### src/rtl/ulpi_phy_responder.sv
// rtl/ulpi_phy_responder.sv - ULPI PHY emulator: register TXCMD write/read, RXCMD on line-state change, PHY reset
module ulpi_phy_responder #(
  parameter int STARTUP_CYCLES = 4,
  parameter int RESET_CYCLES   = 8
) (
  input  logic       USB_CLKIN,
  input  logic       NRST,
  input  logic [7:0] DATA_IN,
  output logic [7:0] DATA_OUT,
  output logic       DATA_OE,
  output logic       DIR,
  output logic       NXT,
  input  logic       STP,
  input  logic [1:0] LINE_STATE,
  input  logic [1:0] VBUS_STATE,
  output logic [7:0] FUNC_CTRL,
  output logic [7:0] OTG_CTRL
);

  typedef enum logic [3:0] {
    STARTUP, IDLE, W_ACK, W_DATA, W_STP, R_ACK, R_TURN1, R_DATA, R_TURN2,
    X_TURN1, X_RXCMD, X_TURN2, PHY_RST
  } state_t;

  localparam logic [15:0] STARTUP_LAST = 16'(STARTUP_CYCLES - 1);
  localparam logic [15:0] RESET_LAST   = 16'(RESET_CYCLES - 1);

  state_t      state, state_n;
  logic [15:0] cnt;
  logic [5:0]  addr;
  logic [7:0]  hold;
  logic [7:0]  func_ctrl, if_ctrl, otg_ctrl;
  logic [7:0]  rd_data;
  logic        pending;
  logic [3:0]  last_rpt;
  logic [3:0]  cur_rpt;
  logic        rst_hit;

  assign cur_rpt   = {VBUS_STATE, LINE_STATE};
  assign FUNC_CTRL = func_ctrl;
  assign OTG_CTRL  = otg_ctrl;
  // Only a load or set of FuncCtrl can raise the reset bit.
  assign rst_hit   = ((addr == 6'h04) || (addr == 6'h05)) && hold[5];

  always_comb begin
    state_n = state;
    case (state)
      STARTUP: if (cnt == STARTUP_LAST) state_n = IDLE;
      IDLE: begin
        if (DATA_IN[7:6] == 2'b10)      state_n = W_ACK;
        else if (DATA_IN[7:6] == 2'b11) state_n = R_ACK;
        else if (pending)               state_n = X_TURN1;
      end
      W_ACK:   state_n = W_DATA;
      W_DATA:  state_n = W_STP;
      W_STP:   if (STP) state_n = rst_hit ? PHY_RST : IDLE;
      R_ACK:   state_n = R_TURN1;
      R_TURN1: state_n = R_DATA;
      R_DATA:  state_n = R_TURN2;
      R_TURN2: state_n = IDLE;
      X_TURN1: state_n = X_RXCMD;
      X_RXCMD: state_n = X_TURN2;
      X_TURN2: state_n = IDLE;
      PHY_RST: if (cnt == RESET_LAST) state_n = IDLE;
      default: state_n = IDLE;
    endcase
  end

  always_comb begin
    rd_data = 8'h00;
    case (addr)
      6'h00:               rd_data = 8'h24;
      6'h01:               rd_data = 8'h04;
      6'h02:               rd_data = 8'h06;
      6'h04, 6'h05, 6'h06: rd_data = func_ctrl;
      6'h07, 6'h08, 6'h09: rd_data = if_ctrl;
      6'h0A, 6'h0B, 6'h0C: rd_data = otg_ctrl;
      default:             rd_data = 8'h00;
    endcase
  end

  always_comb begin
    NXT      = (state == W_ACK) || (state == W_DATA) || (state == R_ACK);
    DIR      = (state == STARTUP) || (state == R_TURN1) || (state == R_DATA) ||
               (state == X_TURN1) || (state == X_RXCMD) || (state == PHY_RST);
    DATA_OE  = (state == R_DATA) || (state == X_RXCMD);
    DATA_OUT = 8'h00;
    if (state == R_DATA)  DATA_OUT = rd_data;
    if (state == X_RXCMD) DATA_OUT = {4'b0000, cur_rpt};
  end

  always_ff @(posedge USB_CLKIN or negedge NRST) begin
    if (!NRST) begin
      state     <= STARTUP;
      cnt       <= 16'd0;
      addr      <= 6'd0;
      hold      <= 8'h00;
      func_ctrl <= 8'h41;
      if_ctrl   <= 8'h00;
      otg_ctrl  <= 8'h06;
      pending   <= 1'b0;
      last_rpt  <= 4'h0;
    end else begin
      state <= state_n;
      cnt   <= ((state == STARTUP || state == PHY_RST) && state_n == state) ? cnt + 16'd1 : 16'd0;

      if (state == X_RXCMD) begin
        pending  <= 1'b0;
        last_rpt <= cur_rpt;
      end else if (cur_rpt != last_rpt) begin
        pending <= 1'b1;
      end

      if (state == IDLE && DATA_IN[7] == 1'b1) addr <= DATA_IN[5:0];
      if (state == W_DATA) hold <= DATA_IN;

      if (state == W_STP && STP) begin
        case (addr)
          6'h04: func_ctrl <= hold;
          6'h05: func_ctrl <= func_ctrl | hold;
          6'h06: func_ctrl <= func_ctrl & ~hold;
          6'h07: if_ctrl   <= hold;
          6'h08: if_ctrl   <= if_ctrl | hold;
          6'h09: if_ctrl   <= if_ctrl & ~hold;
          6'h0A: otg_ctrl  <= hold;
          6'h0B: otg_ctrl  <= otg_ctrl | hold;
          6'h0C: otg_ctrl  <= otg_ctrl & ~hold;
          default: ;
        endcase
      end

      // Leaving PHY reset: self-clearing reset bit, other registers to defaults.
      if (state == PHY_RST && state_n == IDLE) begin
        func_ctrl[5] <= 1'b0;
        if_ctrl      <= 8'h00;
        otg_ctrl     <= 8'h06;
      end
    end
  end

endmodule

### config.mk
export PLATFORM = ihp-sg13g2
export DESIGN_NAME = ulpi_phy_responder
export DESIGN_NICKNAME = d
export VERILOG_FILES = /design/src/rtl/ulpi_phy_responder.sv
export SDC_FILE = /design/constraint.sdc
export NUM_CORES = 1
export LEC_CHECK = 0
export ABC_AREA = 1
export BUFFER_PORTS_ARGS = -buffer_cell sg13g2_buf_2
export CORE_MARGIN = 17
export CORE_UTILIZATION = 52
export CTS_CLUSTER_DIAMETER = 120
export DETAILED_ROUTE_END_ITERATION = 7
export PLACE_DENSITY = 0.74
export REMOVE_ABC_BUFFERS = 1
export SLEW_MARGIN = 10
export SYNTH_ARGS = -nofsm -noshare
export SYNTH_HDL_FRONTEND = slang
export SYNTH_SLANG_ARGS = --single-unit
### constraint.sdc
create_clock -name USB_CLKIN -period 2.56 [get_ports USB_CLKIN]
set_input_delay 0.128 -clock USB_CLKIN [delete_from_list [all_inputs] [get_ports USB_CLKIN]]
set_output_delay 0.128 -clock USB_CLKIN [all_outputs]
set_load 0.02 [all_outputs]
==> results of run 1 <==
-- layout make-up --
type                    count  area, sq um
clock buffers              17          392
inverters                  65          356
multi-input cells         288         2590
flip-flops and latches     63         3090
clock inverters             1         5.44
fillers                   612         4250
repair buffers             74          702
-- metal layers --
metal	part of all wire, %	up-vias	wire [um]
Metal3	45	97	5300
Metal4	5.2	2	608
Metal2	50	1430	5890
Metal1	-	1625	-
Metal5	0.051	-	6
-- placed cells by master, fill, tap and decap left out --
master / Yosys / layout
a21o_1: 9 / 9
a21oi_1: 14 / 14
a221oi_1: 1 / 1
a22oi_1: 9 / 9
and2_1: 1 / 1
and3_1: 4 / 4
buf_1: 5 / 23
buf_2: 2 / 41
buf_4: 0 / 1
buf_8: 0 / 16
dfrbpq_1: 63 / 63
dlygate4sd3_1: 0 / 10
inv_1: 64 / 65
inv_2: 1 / 1
nand2_1: 80 / 80
nand2_2: 3 / 3
nand2b_1: 3 / 3
nand2b_2: 1 / 1
nand3_1: 32 / 32
nand3b_1: 1 / 1
nand4_1: 5 / 5
nor2_1: 32 / 32
nor2_2: 3 / 3
nor2b_1: 1 / 1
nor2b_2: 2 / 2
nor3_1: 22 / 22
nor3_2: 4 / 4
nor4_1: 4 / 4
o21ai_1: 50 / 50
xnor2_1: 4 / 4
xor2_1: 3 / 3
-- through the flow --
stage	hold slack (ns)	total power (uW)	worst slack, ns	instances	area [sq um]
after floorplan	0.225	2380	1.08	416	6030
after global placement	0.282	2700	0.831	480	6570
after detailed placement	0.295	2710	0.812	480	6570
after CTS	0.00345	3460	0.626	507	7110
after global routing	0.00716	3620	0.468	508	7130
final	0.0310	3440	0.665	508	7130
-- tightest hold or removal path, cell delays in order --
cell,delay [ns]
buf_2,0.08
inv_1,0.05
o21ai_1,0.06
-- worst max path at each step --
| stage | slack, ns | endpoint | depth (start not counted) | startpoint |
|---|---|---|---|---|
| floorplan | 1.08 | OTG_CTRL[2]$_DFFE_PN1P_ | 8 | addr[1]$_DFFE_PN0P_ |
| global placement | 0.83 | cnt[6]$_DFF_PN0_ | 10 | addr[4]$_DFFE_PN0P_ |
| detailed placement | 0.81 | cnt[14]$_DFF_PN0_ | 10 | addr[4]$_DFFE_PN0P_ |
| CTS | 0.63 | DATA_OUT[2] | 10 | addr[3]$_DFFE_PN0P_ |
| global route | 0.47 | DATA_OUT[2] | 10 | addr[3]$_DFFE_PN0P_ |
| finish | 0.67 | DATA_OUT[0] | 10 | addr[3]$_DFFE_PN0P_ |
-- registers in the layout, indices dropped and copies added (netlist names) --
signal / count
pending: 1
state: 4
cnt: 16
hold: 8
if_ctrl: 8
OTG_CTRL: 8
last_rpt: 4
addr: 6
FUNC_CTRL: 8
-- kinds of logic after synthesis --
kind of cell / share of synthesized area (%)
compound gates: 13.3
simple gates: 27.6
flops: 50.7
xor+xnor: 1.67
buf+inv: 6.74
-- what timing repair did --
item	4_1_cts	5_1_grt
endpoints found under the setup margin	0	0
endpoints found under the hold margin	15	1
hold buffers	9	1
-- power groups by stage --
| stage | combinational [uW] | sequential (uW) | clock, uW |
|---|---|---|---|
| floorplan | 482 | 1900 | 0 |
| global placement | 793 | 1910 | 0 |
| detailed placement | 799 | 1910 | 0 |
| CTS | 814 | 1900 | 746 |
| global route | 907 | 1930 | 783 |
| finish | 807 | 1900 | 730 |
==> run metrics, run 1 <==
Reg2Reg Depth=10; Crit path required time=2.43 ns; slowest CP cell=nand3_1; CTS clk-pin slew, worst paths=0.03 ns; Setup crit start kind=flop; CTS tree=done; post-CTS setup buffers=0; hold_sp=DATA_IN[7]; Global Route Metal4 Usage=0.207%; final core occ=62.7%; Clock power frac=21.3%; Arr. time, crit path=1.77 ns; vias=3154; worst flop-to-flop path endpoint=cnt[14]$_DFF_PN0_; largest net degree at the start of global routing=17; wire per inst=23.2 um; cell taking the most area after synthesis=dfrbpq_1; failing checks=max-fanout violations; # IOs=42; crit path buf inv count=4; CP Cell Sequence=inv_1 > nor3_1 > nand3_1 > inv_1 > nor2_1 > inv_1 > nand2_1 > and3_1 > o21ai_1 > buf_2; Post-Syn Area=0.00609 sq mm; Max stage delay on crit path=0.28 ns; HP Class=input port to flop; CP most frequent cell=inv_1; Well Taps=0; clock buffer count from CTS=17; hold path endpoint=hold[7]$_DFFE_PN0P_; f_max=528 MHz; sequential fraction of the synthesis area=50.7%; Worst path top cell family by delay=simple AND/OR/NAND/NOR gates; gr usage total=8.42%; Mapped Cells=423; final setup violation count=0; layout cell share with drive strength beyond 1=14.2%; Ys Warns=1; Final Routed Wirelength=11.8 mm; DRT Pass-1 Iters=5; Netlist cell types=28; switching power of the nets=960 uW; Die H=142 um; Post-Syn Area per Cell=14.4 sq um; Post-CTS Resized=0; switching share of power=27.9%; Internal Pwr Total=2480 uW; max-fanout violation count=1; vias in the first global route=3194; Total Nets Final=524; Final Hold Vio Count=0; clock sinks=63; Chip Width=142 um; R2R setup slack=0.80 ns; crit path time final=1.89 ns; Main synth FF type=dfrbpq_1; Synth top area share=50.7%; Detail Route Antenna Nets=0; RSZ-0062 raised after global routing=false; core area=0.0114 sq mm; reg-to-reg startpoint=addr[4]$_DFFE_PN0P_; Final Slew Violations=0; DP HPWL=9.24 mm; max_slew headroom=85.3%; Final Skew=0.00466 ns; Seq pwr share=55.3%; count leader, synth=nand2_1; drt via density=6.21; Max Cap Viol=0; worst hold path cell count=3; # H-tree levels=4; maximum root-to-sink buffer count=2; first-pass GRT wire length=19.3 mm; fin crit share=74.0%; clk root buf=buf_4; crit path kind=flop to output port; port buffer count=41; status=finished, violations left; worst-case vdd ir drop=0.00416 V; Pwr per Cell Area=482 mW/mm^2; crit path max fanout=7; Fin Setup TNS=0 ns; GP Congestion=0.481; row count=28; leak pwr=0.302 uW; initial core utilization=53.5%; GR Util Metal2=20.7%; worst-skew pair later-pin latency=0.33 ns; Worst setup EP type=output port; diode count=0; Die ar.=0.0202 sq mm; top cells by area, synth=dfrbpq_1, nand2_1, o21ai_1; combinational share of power=23.5%; Slew @ Worst Pin=0.368 ns; DRC=0; GRT overflow=0; GR peak layer=Metal2; synthesized flop and latch total=63; commonest cells in the netlist=nand2_1, inv_1, dfrbpq_1; area grow syn2layout=17.2%; initial DRC count=147; Metal3 Use GR=13.6%; initial antenna violation count=0
Note: power is estimated with default switching activity, not from simulation.
==> inputs of run 2 (changes only) <==
==> constraint.sdc (replaced) <==
create_clock -name USB_CLKIN -period 1.9 [get_ports USB_CLKIN]
set_input_delay 0.095 -clock USB_CLKIN [delete_from_list [all_inputs] [get_ports USB_CLKIN]]
set_output_delay 0.095 -clock USB_CLKIN [all_outputs]
set_load 0.02 [all_outputs]
==> run metrics, run 2 (synthesized netlist as in run 1, its figures left out) <==
initial DRC count=287 (+95%); layout filler cell count=600 (-2.0%); R2R setup slack=0.21 ns (-0.59 ns); fin crit share=92.7%; crit path kind=flop to output port; # H-tree levels=4 (unchanged); Slew @ Worst Pin=0.437 ns (+0.0696 ns); Final Hold Vio Count=0 (unchanged); failing checks=max-fanout violations; slowest CP cell=buf_1; Final Skew=0.00458 ns (-0.0000825 ns); CP Cell Sequence=nor3_2 > nand2_1 > o21ai_1 > buf_1 > nand2_1 > and3_1 > o21ai_1 > buf_2; f_max=567 MHz; worst flop-to-flop path endpoint=cnt[14]$_DFF_PN0_; Metal3 wire len=5.53 mm (+4.4%); Total Nets Final=530 (+1.1%); port buffer count=41 (unchanged); crit path buf inv count=2 (-2); Setup crit start kind=flop; Final Routed Wirelength=12.4 mm (+4.8%); leak pwr=0.302 uW (about the same); DRC=0 (unchanged); most common cell after layout, fill and taps aside=nand2_1; status=finished, violations left; max_slew headroom=82.6% (-2.8 points); Chip Width=142 um (unchanged); worst hold path cell count=4 (+1); fin cells=514 (+1.2%); Crit path required time=1.80 ns (-0.63 ns); reg-to-reg startpoint=addr[4]$_DFFE_PN0P_; clock buffer count from CTS=17 (unchanged); crit path time final=1.76 ns; Critical Path Sink=DATA_OUT[2]; Die ar.=0.0202 sq mm (unchanged); Largest Register=cnt; diode count=0 (unchanged); max FFs per register=16 (unchanged); DRT Pass-1 Iters=4 (-1); post-CTS setup buffers=0 (unchanged); Arr. time, crit path=1.67 ns (-0.10 ns); Worst path top cell family by delay=simple AND/OR/NAND/NOR gates; first-pass GRT wire length=20.3 mm (+5.1%); Pwr per Cell Area=648 mW/mm^2 (+34%); Max stage delay on crit path=0.23 ns (-0.05 ns); total power=4670 uW (+36%); maximum root-to-sink buffer count=2 (unchanged); wire per inst=24.1 um (+3.6%); Worst Setup SP=addr[4]$_DFFE_PN0P_; initial core utilization=53.5% (unchanged); drt via density=6.15 (-0.92%); CTS tree=done; vias in the first global route=3191 (-0.094%); commonest cells after routing, fill and taps aside=nand2_1, inv_1, dfrbpq_1; clock sinks=63 (unchanged); Post-Place Cells=483 (+0.63%); HP Class=input port to flop; worst-skew pair later-pin latency=0.34 ns (about the same); GP Congestion=0.494 (+2.7%); Final Slew Violations=0 (unchanged); Worst setup EP type=output port; row count=28 (unchanged); layout cell share with drive strength beyond 1=14.4% (+0.22 points); initial antenna violation count=0 (unchanged); worst-case vdd ir drop=0.00934 V (+120%); GRT overflow=0 (unchanged); Well Taps=0 (unchanged); vias=3162 (+0.25%); Max Cap Viol=0 (unchanged); largest net degree at the start of global routing=17 (unchanged); final setup violation count=0 (unchanged); core area=0.0114 sq mm (unchanged); max-fanout violation count=1 (unchanged); RSZ-0062 raised after global routing=true; Die H=142 um (unchanged); crit path max fanout=8 (+1); DP HPWL=9.33 mm (+0.95%); gr usage total=9.06% (+0.63 points); Metal2 WL=6.44 mm (+9.3%); Detail Route Antenna Nets=0 (unchanged); CTS clk-pin slew, worst paths=0.03 ns (about the same); Reg2Reg Depth=10 (unchanged); clk root buf=buf_4; # IOs=42 (unchanged); Worst path depth=8 (-2); Metal4 WL=406 um (-33%); area grow syn2layout=18.5%
[run 2: per-layer routing]
| metal | part of all wire (%) | track usage [%] |
|---|---|---|
| Metal5 | 0 | 0 |
| Metal4 | 3.3 | 0 |
| Metal3 | 45 | 14.2 |
| Metal2 | 52 | 23.0 |
[run 2: timing repair]
| action | 4_1_cts | 5_1_grt |
|---|---|---|
| hold endpoints to repair | 22 | 0 |
| gates resized for setup | 0 | 2 |
| hold buffers | 13 | 0 |
| endpoints found under the setup margin | 0 | 5 |
[run 2: worst min path at each step]
stage	to	startpoint	slack, ns
finish	state[2]$_DFF_PN0_	STP	0.07
floorplan	FUNC_CTRL[0]$_DFFE_PN1P_	NRST	0.19
global placement	cnt[0]$_DFF_PN0_	cnt[0]$_DFF_PN0_	0.28
global route	state[2]$_DFF_PN0_	STP	0.07
CTS	state[2]$_DFF_PN0_	STP	0.06
detailed placement	addr[3]$_DFFE_PN0P_	DATA_IN[3]	0.30
[run 2: cell type report]
class / instances / area, sq um / share of cell area, %
timing repair buffer: 80 / 773 / 10.7
clock inverter: 1 / 5.44 / 0.0755
inverter: 65 / 357 / 4.96
clock buffer: 17 / 392 / 5.44
sequential: 63 / 3090 / 42.8
multi-input combinational: 288 / 2600 / 36.0
[run 2: worst min-delay path: stages]
cell and delay (ns):
buf_2 0.06, inv_1 0.06, a22oi_1 0.07, nand3b_1 0.05
[run 2: metrics by stage]
step	worst slack (ns)	utilization, %	hold slack [ns]	cell area, sq um	setup TNS [ns]
5_1_grt	-0.00772	63.4	0.0700	7210	-0.00772
2_1_floorplan	0.421	-	0.192	6030	0
4_1_cts	0.113	63.3	0.0623	7200	0
6_report	0.138	63.4	0.0687	7210	0
3_5_place_dp	0.198	57.9	0.297	6590	0
3_3_place_gp	0.281	57.9	0.285	6590	0
[run 2: where the power goes]
part | switching (uW) | total [uW] | internal (uW)
clock network | 367 | 1000 | 635
registers | 236 | 2550 | 2310
logic | 726 | 1120 | 393
